**src/rtl/pipe_ctrl.sv**
```systemverilog
// pipe_ctrl -- stall/flush sequencer for the 5-stage core.
//   Produces per-stage hold (stall_o) and bubble (pause_o) lines, tracks
//   multi-cycle data-memory waits with a timeout, defers EX redirects while
//   id_ex is held, and counts stalled cycles.
// Ports:
//   clk, rst            clock, async active-low reset
//   mem_req_i/ack_i     MEM-stage data access request / completion
//   stallreq_ex_i/id_i  EX busy / ID load-use
//   flush_req_i/pc_i    EX redirect pulse and target
//   cnt_clr_i           sync clear of stall_cnt_o
//   stall_o/pause_o     [0]PC [1]if_id [2]id_ex [3]ex_mem [4]mem_wb
//   flush_o/flush_pc_o  PC redirect this cycle
//   mem_abort_o/timeout_o  access abandoned after MEM_TIMEOUT cycles
//   stall_cnt_o         saturating count of cycles with any hold
module pipe_ctrl #(
  parameter int MEM_TIMEOUT = 16,
  parameter int CNT_W       = 16,
  parameter int PC_W        = 16
) (
  input  logic             clk,
  input  logic             rst,
  input  logic             mem_req_i,
  input  logic             mem_ack_i,
  input  logic             stallreq_ex_i,
  input  logic             stallreq_id_i,
  input  logic             flush_req_i,
  input  logic [PC_W-1:0]  flush_pc_i,
  input  logic             cnt_clr_i,
  output logic [4:0]       stall_o,
  output logic [4:0]       pause_o,
  output logic             flush_o,
  output logic [PC_W-1:0]  flush_pc_o,
  output logic             mem_abort_o,
  output logic             timeout_o,
  output logic [CNT_W-1:0] stall_cnt_o
);
  localparam int WCW = (MEM_TIMEOUT > 2) ? $clog2(MEM_TIMEOUT) : 1;

  typedef enum logic {RUN, MEM_WAIT} state_t;

  state_t           r_state;
  logic [WCW-1:0]   r_wait_cnt;
  logic             r_pend;
  logic [PC_W-1:0]  r_pend_pc;
  logic [CNT_W-1:0] r_stall_cnt;

  logic            w_timeout, w_mem, w_ex, w_id, w_hold, w_flush;
  logic [4:0]      w_stall, w_pause;
  logic [PC_W-1:0] w_fpc;

  always_comb begin
    w_timeout = (r_state == MEM_WAIT) & ~mem_ack_i &
                (r_wait_cnt == WCW'(MEM_TIMEOUT - 1));
    w_mem     = ~mem_ack_i & ((r_state == RUN) ? mem_req_i : ~w_timeout);
    w_ex      = ~w_mem & stallreq_ex_i;
    // id_ex held: a redirect cannot be taken yet
    w_hold    = w_mem | stallreq_ex_i;
    w_flush   = ~w_hold & (r_pend | flush_req_i);
    // a redirect discards the younger instructions, so load-use no longer matters
    w_id      = ~w_hold & ~w_flush & stallreq_id_i;
    w_fpc     = r_pend ? r_pend_pc : flush_pc_i;

    w_stall = 5'b00000;
    w_pause = 5'b00000;
    if (w_mem) begin
      w_stall = 5'b01111; w_pause = 5'b10000;
    end else if (w_ex) begin
      w_stall = 5'b00111; w_pause = 5'b01000;
    end else if (w_id) begin
      w_stall = 5'b00011; w_pause = 5'b00100;
    end
    // abandoned access: bubble the mem_wb slot instead of writing back
    if (w_timeout) w_pause[4]   = 1'b1;
    if (w_flush)   w_pause[2:1] = 2'b11;
  end

  // outputs forced quiet while reset is asserted
  assign stall_o     = rst ? w_stall : 5'b00000;
  assign pause_o     = rst ? w_pause : 5'b00000;
  assign flush_o     = rst & w_flush;
  assign flush_pc_o  = (rst & w_flush) ? w_fpc : '0;
  assign timeout_o   = rst & w_timeout;
  assign mem_abort_o = rst & w_timeout;
  assign stall_cnt_o = r_stall_cnt;

  always_ff @(posedge clk or negedge rst) begin
    if (!rst) begin
      r_state     <= RUN;
      r_wait_cnt  <= '0;
      r_pend      <= 1'b0;
      r_pend_pc   <= '0;
      r_stall_cnt <= '0;
    end else begin
      case (r_state)
        RUN: if (mem_req_i & ~mem_ack_i) begin
          r_state    <= MEM_WAIT;
          r_wait_cnt <= WCW'(1);
        end
        MEM_WAIT: if (mem_ack_i | w_timeout) begin
          r_state    <= RUN;
          r_wait_cnt <= '0;
        end else begin
          r_wait_cnt <= r_wait_cnt + WCW'(1);
        end
        default: r_state <= RUN;
      endcase

      // an issuing pend swallows a coincident request
      if (w_flush) r_pend <= 1'b0;
      else if (flush_req_i) begin
        r_pend    <= 1'b1;
        r_pend_pc <= flush_pc_i;
      end

      if (cnt_clr_i)                      r_stall_cnt <= '0;
      else if ((|w_stall) & ~&r_stall_cnt) r_stall_cnt <= r_stall_cnt + CNT_W'(1);
    end
  end
endmodule

```
**config.mk**
```make
export PLATFORM = asap7
export DESIGN_NAME = pipe_ctrl
export DESIGN_NICKNAME = d
export VERILOG_FILES = /design/src/rtl/pipe_ctrl.sv
export SDC_FILE = /design/constraint.sdc
export NUM_CORES = 1
export LEC_CHECK = 0
export BUFFER_PORTS_ARGS = -buffer_cell BUFx2_ASAP7_75t_R
export CORE_MARGIN = 2.5
export CORE_UTILIZATION = 58
export CORNER = WC
export DETAILED_ROUTE_END_ITERATION = 7
export PLACE_DENSITY = 0.95
export SYNTH_ARGS = -nofsm -noshare
export SYNTH_HDL_FRONTEND = slang
export SYNTH_SLANG_ARGS = --single-unit
```
**constraint.sdc**
```tcl
# times in ps, capacitances in fF
create_clock -name clk -period 1050 [get_ports clk]
set_clock_uncertainty 10 [all_clocks]
set_input_delay 52.5 -clock clk [delete_from_list [all_inputs] [get_ports clk]]
set_output_delay 52.5 -clock clk [all_outputs]
set_load 2 [all_outputs]
```
==> results of run 1 <==
## cell type report
| cell class | count | area, um2 |
|---|---|---|
| clock buffer | 8 | 0.816 |
| fill | 289 | 13.8 |
| inverter | 29 | 1.28 |
| multi-input combinational | 153 | 15.5 |
| sequential | 38 | 14.4 |
| tap | 54 | 1.57 |
| tie | 40 | 1.75 |
| timing repair buffer | 87 | 6.34 |
## metrics by stage
step           instances  utilization  setup WS, ps
2_1_floorplan        299            -           543
3_3_place_gp         381        0.710           513
3_5_place_dp         381        0.710           503
4_1_cts              408        0.749           403
5_1_grt              409        0.751           372
6_report             409        0.751           398
## registers in the layout, indices dropped and copies added (netlist names)
name,count
r_state,1
r_pend,1
stall_cnt_o,16
r_pend_pc,16
r_wait_cnt,4
## power breakdown
group | total (W) | internal, W | switching (W) | leakage [nW]
Combinational | 0.0000187 | 0.00000851 | 0.00000986 | 345
Clock | 0.0000205 | 0.0000101 | 0.0000103 | 13.2
Sequential | 0.0000293 | 0.0000265 | 0.00000272 | 79.8
Total | 0.0000685 | 0.0000452 | 0.0000229 | 438
## worst max-delay path by stage
| stage | endpoint | from | slack [ps] |
|---|---|---|---|
| after floorplan | flush_pc_o[10] | r_wait_cnt[0]$_DFFE_PN0P_ | 543 |
| after global placement | flush_pc_o[10] | r_wait_cnt[0]$_DFFE_PN0P_ | 513 |
| after detailed placement | flush_pc_o[9] | r_wait_cnt[0]$_DFFE_PN0P_ | 503 |
| after CTS | flush_pc_o[9] | r_wait_cnt[0]$_DFFE_PN0P_ | 403 |
| after global routing | flush_pc_o[9] | r_wait_cnt[0]$_DFFE_PN0P_ | 372 |
| final | flush_pc_o[9] | r_wait_cnt[0]$_DFFE_PN0P_ | 398 |
## worst min-delay path, stage by stage
cell	delay [ps]
BUFx2	19
BUFx2	35
AOI21x1	17
## kinds of logic (layout without fill, tap and decap cells)
| family | Yosys count | after routing | synth area share |
|---|---|---|---|
| other | 2 | 40 | 0.00254 |
| AO/OA/AOI/OAI | 68 | 68 | 0.216 |
| XOR/XNOR | 1 | 1 | 0.00466 |
| buffers and inverters | 68 | 124 | 0.128 |
| AND/OR/NAND/NOR | 84 | 84 | 0.230 |
| flip-flops | 38 | 38 | 0.419 |
## repair_timing
action                                 4_1_cts  5_1_grt
endpoints found under the hold margin       36        1
hold buffers                                19        1
gates resized for setup                      0        0
## cell usage after synthesis, drive strengths merged, types with 2 or more instances
library cell / n
NOR2: 22
OR3: 9
AND2: 6
OAI21: 5
OA21: 8
AND3: 12
INV: 29
OR4: 6
AOI21: 2
BUF: 39
AO21: 26
OA211: 22
DFFASRHQN: 38
OR2: 5
OR5: 5
NAND2: 17
NOR3: 2
## routing by layer
metal  vias to the layer above  part of all wire  GRT usage  wire length (um)
M5                           0             0.059     0.0243                45
M1                        1006                 -          -                 -
M7                           -                 0          0                 0
M3                         221              0.49      0.115               377
M6                           0                 0          0                 0
M2                        1428              0.32      0.114               242
M4                          45              0.13     0.0258               103
==> run summary, run 1 <==
Cts bufs inserted: 5
Vias/cell: 6.60
Pleak: 438 nW
Hold path depth: 3
Unrepaired setup endpoints after global routing: no
CTS clk-pin slew, worst paths: 54 ps
Maxcap violations: 0
Critical path depth in cells: 6
Largest cells by area after synthesis: DFFASRHQNx1 (42%), OA211x2 (7.5%), BUFx2 (6.8%), AO21x1 (6.6%), NOR2x1 (5.6%)
Largest net degree at the start of global routing: 33
Asr flop ratio synth: 1.00
Sequential area share after synthesis: 0.419
Crit Path Max Fanout: 18
Routed Antenna Nets: 0
Commonest non-fill, non-tap cell in the layout: BUFx2
PortBufs: 66
WP buf/inv: 1
CP max stage delay: 119 ps
IO Count: 69
Slew @ Worst Pin: 210 ps
CTS tree: done
Register-to-Register Path Depth: 5
Routed WL: 768 um
CTS Root Cell: BUFx2
Hold_ws: 4.79 ps
Hold Vio Cnt, Final: 0
Top FF cell, synth: DFFASRHQNx1
Slowest CP cell: DFFASRHQNx1
Final setup violation count: 0
Required time worst endpoint: 988 ps
Placed Instance Area: 39.4 um2
Vias: 2,700
WL/cell: 1.88 um
Post-synthesis area per instance: 0.132 um2
Core area: 55.5 um2
Clk sink count: 38
Netlist cell types: 34
Drt pass-1 iters: 2
Final cycle utilization of the critical path: 0.621
Max rail drop VDD: 0.000557 V
CP Cell Sequence: OR5x1, OA221x2, NOR2x1, AND3x1, OA211x2, BUFx2
Synthesis-to-finish area growth: 21.2%
Fin. max-slew vios: 0
Minimum clock period: 652 ps
Status: completed
CP arrival: 590 ps
H-tree levels: 2
Worst R2R End: stall_cnt_o[6]$_DFFE_PN0P_
R2R setup slack: 525 ps
Pwr dens: 1640 mW/mm2
Tot Pwr: 0.0000685 W
Detailed-route DRC error count: 0
First-pass GRT wire length: 1220 um
Nets: 378
Yosys top cell by area: DFFASRHQNx1
Cell area after synthesis: 34.4 um2
Clk Latency, worst-skew pair: 79 ps
Crit path launch type: flip-flop
Cells after Synth: 261
Kind of end point of the critical path: primary output
Finished Cell Area: 41.7 um2
Flops & latches, synth: 38
Die ar.: 161 um2
Min-delay src: cnt_clr_i
GP Congestion: 0.572
GR Util All Layers: 0.0573
Most frequent cells in the layout: BUFx2 (93), DFFASRHQNx1 (38), TIEHIx1 (38), INVx1 (28), AO21x1 (26)
Clock buffer depth: 2
Grt ovf: 0
Relative slew slack: 0.343
Worst hold path class: in -> reg
Yosys top cell area share: 0.419
Height of the die: 12.7 um
Critical path's top delay family: simple AND/OR/NAND/NOR gates
Die X: 12.7 um
Worst setup path class: reg -> out
Vias in the first global route: 2,511
TNS Setup: 0 ps
Hold Path End: stall_cnt_o[15]$_DFFE_PN0P_
Reg-to-Reg Start: stall_cnt_o[0]$_DFFE_PN0P_
DR iter-0 viols: 125
Diode count: 0
Cell row count: 27
Synthesis Warnings: 1
Fraction of layout cells with a size suffix above 1: 0.406
Starting density of the core: 0.620
Setup bufs post-CTS: 0
Fmax: 1.53 GHz
Post-DP HPWL: 584 um
No activity file was read; power rests on OpenSTA's default activity.
==> inputs of run 2 (changes only) <==
- CORE_UTILIZATION: 58 -> 54
- PLACE_DENSITY: 0.95 -> 0.91
- clock period: 1050 -> 650 ps (I/O delays scaled with it)
==> run 2 against run 1 <==
Net effect: non-clock buffer count increased by 18; clock power rose by 29%; wire length rose by 8.2%; die area rose by 4.5%; sequential share of layout area shrank 0.93 points; sequential power up 62%; largest cell class unchanged; highest routed layer unchanged.
==> run summary, run 2 (same netlist as run 1, synthesis figures left out) <==
Register-to-Register Path Depth: 5 (unchanged)
Vias: 2,782 (+3.0%)
Min-delay src: cnt_clr_i
Pleak: 450 nW (+2.8%)
Height of the die: 13.0 um (+2.2%)
Hold Path End: stall_cnt_o[15]$_DFFE_PN0P_
Routed WL: 831 um (+8.2%)
Status: completed
Max rail drop VDD: 0.000791 V (+42%)
Worst setup path class: reg -> out
Clock power frac: 0.250 (-0.049)
Post-DP HPWL: 604 um (+3.5%)
Required time worst endpoint: 608 ps (-380 ps)
WP buf/inv: 1 (unchanged)
Grt ovf: 0 (unchanged)
Die X: 13.0 um (+2.2%)
R2R setup slack: 120 ps (-405 ps)
Comb power frac: 0.300 (+0.027)
Slew @ Worst Pin: 224 ps (+14.2 ps)
Minimum clock period: 607 ps
Most frequent cells in the layout: BUFx2 (112), DFFASRHQNx1 (38), TIEHIx1 (38), INVx1 (28), AO21x1 (26)
Vias/cell: 6.48 (-1.8%)
Starting density of the core: 0.573 (-0.0465)
Maxcap violations: 0 (unchanged)
Hold path depth: 4 (+1)
Switching share of power: 0.364 (+0.0299)
M2 wire length: 261 um (+7.9%)
Switch Pwr: 0.0000384 W (+68%)
Synthesis-to-finish area growth: 24.5%
Commonest non-fill, non-tap cell in the layout: BUFx2
CTS tree: done
Worst R2R End: stall_cnt_o[5]$_DFFE_PN0P_
Final cycle utilization of the critical path: 0.934
Slowest CP cell: DFFASRHQNx1
Pwr dens: 2470 mW/mm2 (+50%)
CTS clk-pin slew, worst paths: 57 ps (+3 ps)
Seq pwr share: 0.449 (+0.021)
Internal power: 0.0000668 W (+48%)
Crit path launch type: flip-flop
Largest net degree at the start of global routing: 33 (unchanged)
Clk Latency, worst-skew pair: 80 ps (+2 ps)
Detailed-route DRC error count: 0 (unchanged)
Cell row count: 28 (+3.7%)
Core area: 60.0 um2 (+8.1%)
M4 wire len: 88 um (-15%)
Unrepaired setup endpoints after global routing: no
First-pass GRT wire length: 1290 um (+5.6%)
GP Congestion: 0.535 (-6.4%)
CTS Root Cell: BUFx2
Relative slew slack: 0.299 (-0.0443)
CP arrival: 565 ps (-25 ps)
Hold Vio Cnt, Final: 0 (unchanged)
Nets: 396 (+4.8%)
CP Cell Sequence: OR5x1, OA221x2, NOR2x1, AND3x2, OA211x2, BUFx2
Die ar.: 168 um2 (+4.5%)
Critical path's top delay family: simple AND/OR/NAND/NOR gates
CP max stage delay: 123 ps (+4 ps)
M3 wire len: 421 um (+12%)
Clock buffer depth: 2 (unchanged)
Final setup violation count: 0 (unchanged)
Fraction of layout cells with a size suffix above 1: 0.437 (+0.0314)
Worst hold path class: in -> reg
Vias in the first global route: 2,633 (+4.9%)
GR Util All Layers: 0.0597 (+0.00238)
TNS Setup: 0 ps (unchanged)
PortBufs: 66 (unchanged)
IO Count: 69 (unchanged)
DR iter-0 viols: 121 (-3.2%)
Reg-to-Reg Start: r_wait_cnt[0]$_DFFE_PN0P_
Crit Path Max Fanout: 18 (unchanged)
Fmax: 1.65 GHz
Cts bufs inserted: 5 (unchanged)
Fin. max-slew vios: 0 (unchanged)
H-tree levels: 2 (unchanged)
Clk sink count: 38 (unchanged)
Drt pass-1 iters: 4 (+2)
Kind of end point of the critical path: primary output
Routed Antenna Nets: 0 (unchanged)
Setup bufs post-CTS: 0 (unchanged)
Tot Pwr: 0.000106 W (+54%)
Diode count: 0 (unchanged)
WL/cell: 1.94 um (+3.2%)
-- run 2: cell count changes in the layout (fill, tap and decap cells not counted) --
cell    change
BUFx2      +19
AND3x1      -1
AND3x2      +1
BUFx10      -1
BUFx8       -1
INVx3       +1
-- run 2: power groups by stage --
stage / sequential [W] / clock [W] / combinational (W)
floorplan: 0.0000480 / 0 / 0.0000228
detailed placement: 0.0000486 / 0 / 0.0000283
global placement: 0.0000484 / 0 / 0.0000278
global route: 0.0000478 / 0.0000279 / 0.0000334
CTS: 0.0000474 / 0.0000265 / 0.0000315
finish: 0.0000475 / 0.0000264 / 0.0000317
-- run 2: worst register-to-register path: stages (launching register included) --
cell         delay, ps
DFFASRHQNx1        123
OR5x1               87
OA221x2             77
OAI21x1            104
OR3x1               59
AND3x1              39
-- run 2: stage by stage --
stage / utilization / setup slack [ps] / instance area (um2) / std cells / hold slack (ps)
2_1_floorplan: - / 149 / 36.1 / 299 / -5.75
3_3_place_gp: 0.657 / 134 / 39.5 / 383 / 53.2
3_5_place_dp: 0.657 / 117 / 39.5 / 383 / 54.2
4_1_cts: 0.713 / 16.9 / 42.8 / 429 / 4.18
5_1_grt: 0.714 / 27.1 / 42.8 / 429 / 1.89
6_report: 0.714 / 42.7 / 42.8 / 429 / 3.50
-- run 2: area by class of cell --
type | count | area, um2
clock buffer | 7 | 0.510
clock inverter | 1 | 0.0729
fill | 308 | 17.2
inverter | 29 | 1.28
multi-input combinational | 153 | 15.5
sequential | 38 | 14.4
tap | 56 | 1.63
tie | 40 | 1.75
timing repair buffer | 105 | 7.65
-- run 2: layer usage --
| metal | global-route usage | vias to the layer above | share of wire |
|---|---|---|---|
| M4 | 0.0253 | 50 | 0.11 |
| M7 | 0 | - | 0 |
| M1 | - | 1042 | - |
| M6 | 0 | 0 | 0 |
| M5 | 0.0269 | 0 | 0.071 |
| M2 | 0.111 | 1512 | 0.31 |
| M3 | 0.127 | 178 | 0.51 |
-- run 2: worst max-delay path by stage --
| stage | endpoint | startpoint | cells after the start |
|---|---|---|---|
| 2_1_floorplan | stall_cnt_o[14]$_DFFE_PN0P_ | stall_cnt_o[0]$_DFFE_PN0P_ | 7 |
| 3_3_place_gp | flush_pc_o[15] | r_wait_cnt[0]$_DFFE_PN0P_ | 6 |
| 3_5_place_dp | flush_pc_o[8] | r_wait_cnt[0]$_DFFE_PN0P_ | 6 |
| 4_1_cts | flush_pc_o[8] | r_wait_cnt[0]$_DFFE_PN0P_ | 6 |
| 5_1_grt | flush_pc_o[6] | r_wait_cnt[0]$_DFFE_PN0P_ | 6 |
| 6_report | flush_pc_o[11] | r_wait_cnt[0]$_DFFE_PN0P_ | 6 |
-- run 2: repair_timing --
| action | CTS | global route |
|---|---|---|
| endpoints found under the hold margin | 39 | 0 |
| setup endpoints to repair | 0 | 16 |
| resized for setup | 0 | 1 |
| hold buffers | 38 | 0 |
==> inputs of run 3 (changes only) <==
--- a/config.mk
+++ b/config.mk
@@ -9,6 +9,7 @@
 export CORE_MARGIN = 2.5
-export CORE_UTILIZATION = 54
+export CORE_UTILIZATION = 56
 export CORNER = WC
+export CTS_BUF_LIST = BUFx8_ASAP7_75t_R
 export DETAILED_ROUTE_END_ITERATION = 7
-export PLACE_DENSITY = 0.91
+export PLACE_DENSITY = 0.93
 export SYNTH_ARGS = -nofsm -noshare
==> constraint.sdc (replaced) <==
# times in ps, capacitances in fF
create_clock -name clk -period 610 [get_ports clk]
set_clock_uncertainty 10 [all_clocks]
set_input_delay 30.5 -clock clk [delete_from_list [all_inputs] [get_ports clk]]
set_output_delay 30.5 -clock clk [all_outputs]
set_load 5 [all_outputs]
==> run 3 against run 2 <==
Net effect: worst hold slack got worse by 3.9 ps; the run now ends with negative hold slack unresolved; critical path depth did not move; power increased by 22%; first-iteration DRC count down 21%; clock power grew 61%; final cell count decreased by 4.2%; register-to-register slack got worse by 36 ps; sequential share of layout area rose by 0.69 points; worst setup slack worse by 22 ps; largest cell class unchanged; die area down 2.2%; non-clock buffer count is 18 lower; critical path type unchanged.
==> run summary, run 3 (same netlist as run 1, synthesis figures left out) <==
Status: finished, violations left
Violations in the final reports: negative hold slack
Fraction of layout cells with a size suffix above 1: 0.403 (-0.0342)
CTS tree: done
First-pass GRT wire length: 1280 um (-0.47%)
Fin. max-slew vios: 0 (unchanged)
Cts bufs inserted: 5 (unchanged)
Hold Vio Cnt, Final: 1 (+1)
Kind of end point of the critical path: primary output
Crit Path Max Fanout: 18 (unchanged)
GP Congestion: 0.557 (+4.1%)
Hold Path End: stall_cnt_o[15]$_DFFE_PN0P_
Largest net degree at the start of global routing: 33 (unchanged)
Routed WL: 804 um (-3.2%)
Pwr dens: 3060 mW/mm2 (+24%)
Starting density of the core: 0.585 (+0.0119)
WL/cell: 1.96 um (+0.99%)
R2R setup slack: 84 ps (-36 ps)
Max rail drop VDD: 0.00102 V (+28%)
Die X: 12.8 um (-1.1%)
Unrepaired setup endpoints after global routing: no
Slew @ Worst Pin: 216 ps (-8.14 ps)
Inst Count DP: 383 (unchanged)
Min-delay src: cnt_clr_i
Synthesis-to-finish area growth: 22.0%
CTS clk-pin slew, worst paths: 22 ps (-34 ps)
Finished Layout Cells: 411 (-4.2%)
Relative slew slack: 0.324 (+0.0254)
TNS Setup: 0 ps (unchanged)
Reg-to-Reg Start: r_wait_cnt[0]$_DFFE_PN0P_
Critical path's top delay family: simple AND/OR/NAND/NOR gates
Clock buffer depth: 2 (unchanged)
Grt ovf: 0 (unchanged)
Hold_ws: -0.418 ps (-3.92 ps)
PortBufs: 66 (unchanged)
Height of the die: 12.8 um (-1.1%)
Minimum clock period: 589 ps
Most frequent cells in the layout: BUFx2 (87), DFFASRHQNx1 (38), TIEHIx1 (38), INVx1 (30), AO21x1 (26)
Nets: 378 (-4.5%)
Worst setup path class: reg -> out
CP arrival: 549 ps (-16 ps)
IO Count: 69 (unchanged)
Vias in the first global route: 2,539 (-3.6%)
Vias: 2,707 (-2.7%)
Pleak: 444 nW (-1.4%)
Worst hold path class: in -> reg
Core area: 58.8 um2 (-2.0%)
Clk Latency, worst-skew pair: 67 ps (-13 ps)
Commonest non-fill, non-tap cell in the layout: BUFx2
Drt pass-1 iters: 4 (unchanged)
DR iter-0 viols: 95 (-21%)
Final setup violation count: 0 (unchanged)
Detailed-route DRC error count: 0 (unchanged)
Hold path depth: 3 (-1)
Crit path launch type: flip-flop
Worst R2R End: stall_cnt_o[6]$_DFFE_PN0P_
CP max stage delay: 111 ps (-12 ps)
Fmax: 1.70 GHz
Post-DP HPWL: 611 um (+1.1%)
Vias/cell: 6.59 (+1.6%)
Required time worst endpoint: 570 ps (-38 ps)
Clk sink count: 38 (unchanged)
Die ar.: 165 um2 (-2.2%)
GR Util All Layers: 0.0595 (-0.000251)
WP buf/inv: 1 (unchanged)
Final cycle utilization of the critical path: 0.966
Maxcap violations: 0 (unchanged)
Cell row count: 28 (unchanged)
Routed Antenna Nets: 0 (unchanged)
Register-to-Register Path Depth: 5 (unchanged)
Diode count: 0 (unchanged)
CP Cell Sequence: OR5x1, OA221x2, NOR2x1, AND3x2, OA211x2, BUFx2
Slowest CP cell: DFFASRHQNx1
H-tree levels: 2 (unchanged)
CTS Root Cell: BUFx8
## run 3: what timing repair did
action | CTS | global route
resized for setup | 1 | 0
hold endpoints to repair | 33 | 0
hold buffers | 20 | 0
endpoints found under the setup margin | 16 | 0
setup buffers | 0 | 0
## run 3: how the worst max path moves through the flow
| stage | cells after the start | startpoint | endpoint | slack [ps] |
|---|---|---|---|---|
| 6_report | 6 | r_wait_cnt[0]$_DFFE_PN0P_ | flush_pc_o[7] | 21 |
| 5_1_grt | 6 | r_wait_cnt[0]$_DFFE_PN0P_ | flush_pc_o[14] | 5 |
| 3_3_place_gp | 6 | r_wait_cnt[0]$_DFFE_PN0P_ | flush_pc_o[11] | 85 |
| 2_1_floorplan | 7 | r_wait_cnt[0]$_DFFE_PN0P_ | flush_pc_o[10] | 100 |
| 3_5_place_dp | 6 | r_wait_cnt[0]$_DFFE_PN0P_ | flush_pc_o[3] | 64 |
| 4_1_cts | 6 | r_wait_cnt[0]$_DFFE_PN0P_ | flush_pc_o[3] | 20 |
## run 3: tightest hold or removal path, delay by kind of cell
family | cells | cell delay, ps
buf+inv | 2 | 53
compound gates | 1 | 15
## run 3: cell type report
type                       count  area (um2)
fill                         308        16.8
multi-input combinational    153        15.5
sequential                    38        14.4
timing repair buffer          87        6.34
tie                           40        1.75
tap                           56        1.63
inverter                      29        1.28
clock buffer                   5       0.875
clock inverter                 3       0.160
## run 3: stage by stage
stage	cell area (um2)	total power, W	worst slack, ps	hold slack, ps	utilization
after CTS	42.0	0.000129	20.1	0.224	0.714
after global placement	39.5	0.0000843	85.0	45.0	0.671
final	42.0	0.000128	21.0	-0.418	0.714
after global routing	42.0	0.000133	4.98	1.43	0.714
after floorplan	36.1	0.0000785	100	-7.75	-
after detailed placement	39.5	0.0000850	64.3	45.4	0.671
## run 3: metal layers
metal / up-vias / wire (um) / GRT usage
M1: 1006 / - / -
M2: 1455 / 259 / 0.117
M3: 201 / 396 / 0.119
M4: 45 / 101 / 0.0319
M5: 0 / 47 / 0.0227
M6: 0 / 0 / 0
M7: - / 0 / 0
## run 3: report_power, final
group	internal (W)	switching, W
clock network	0.0000228	0.0000196
logic	0.0000147	0.0000200
registers	0.0000461	0.00000479
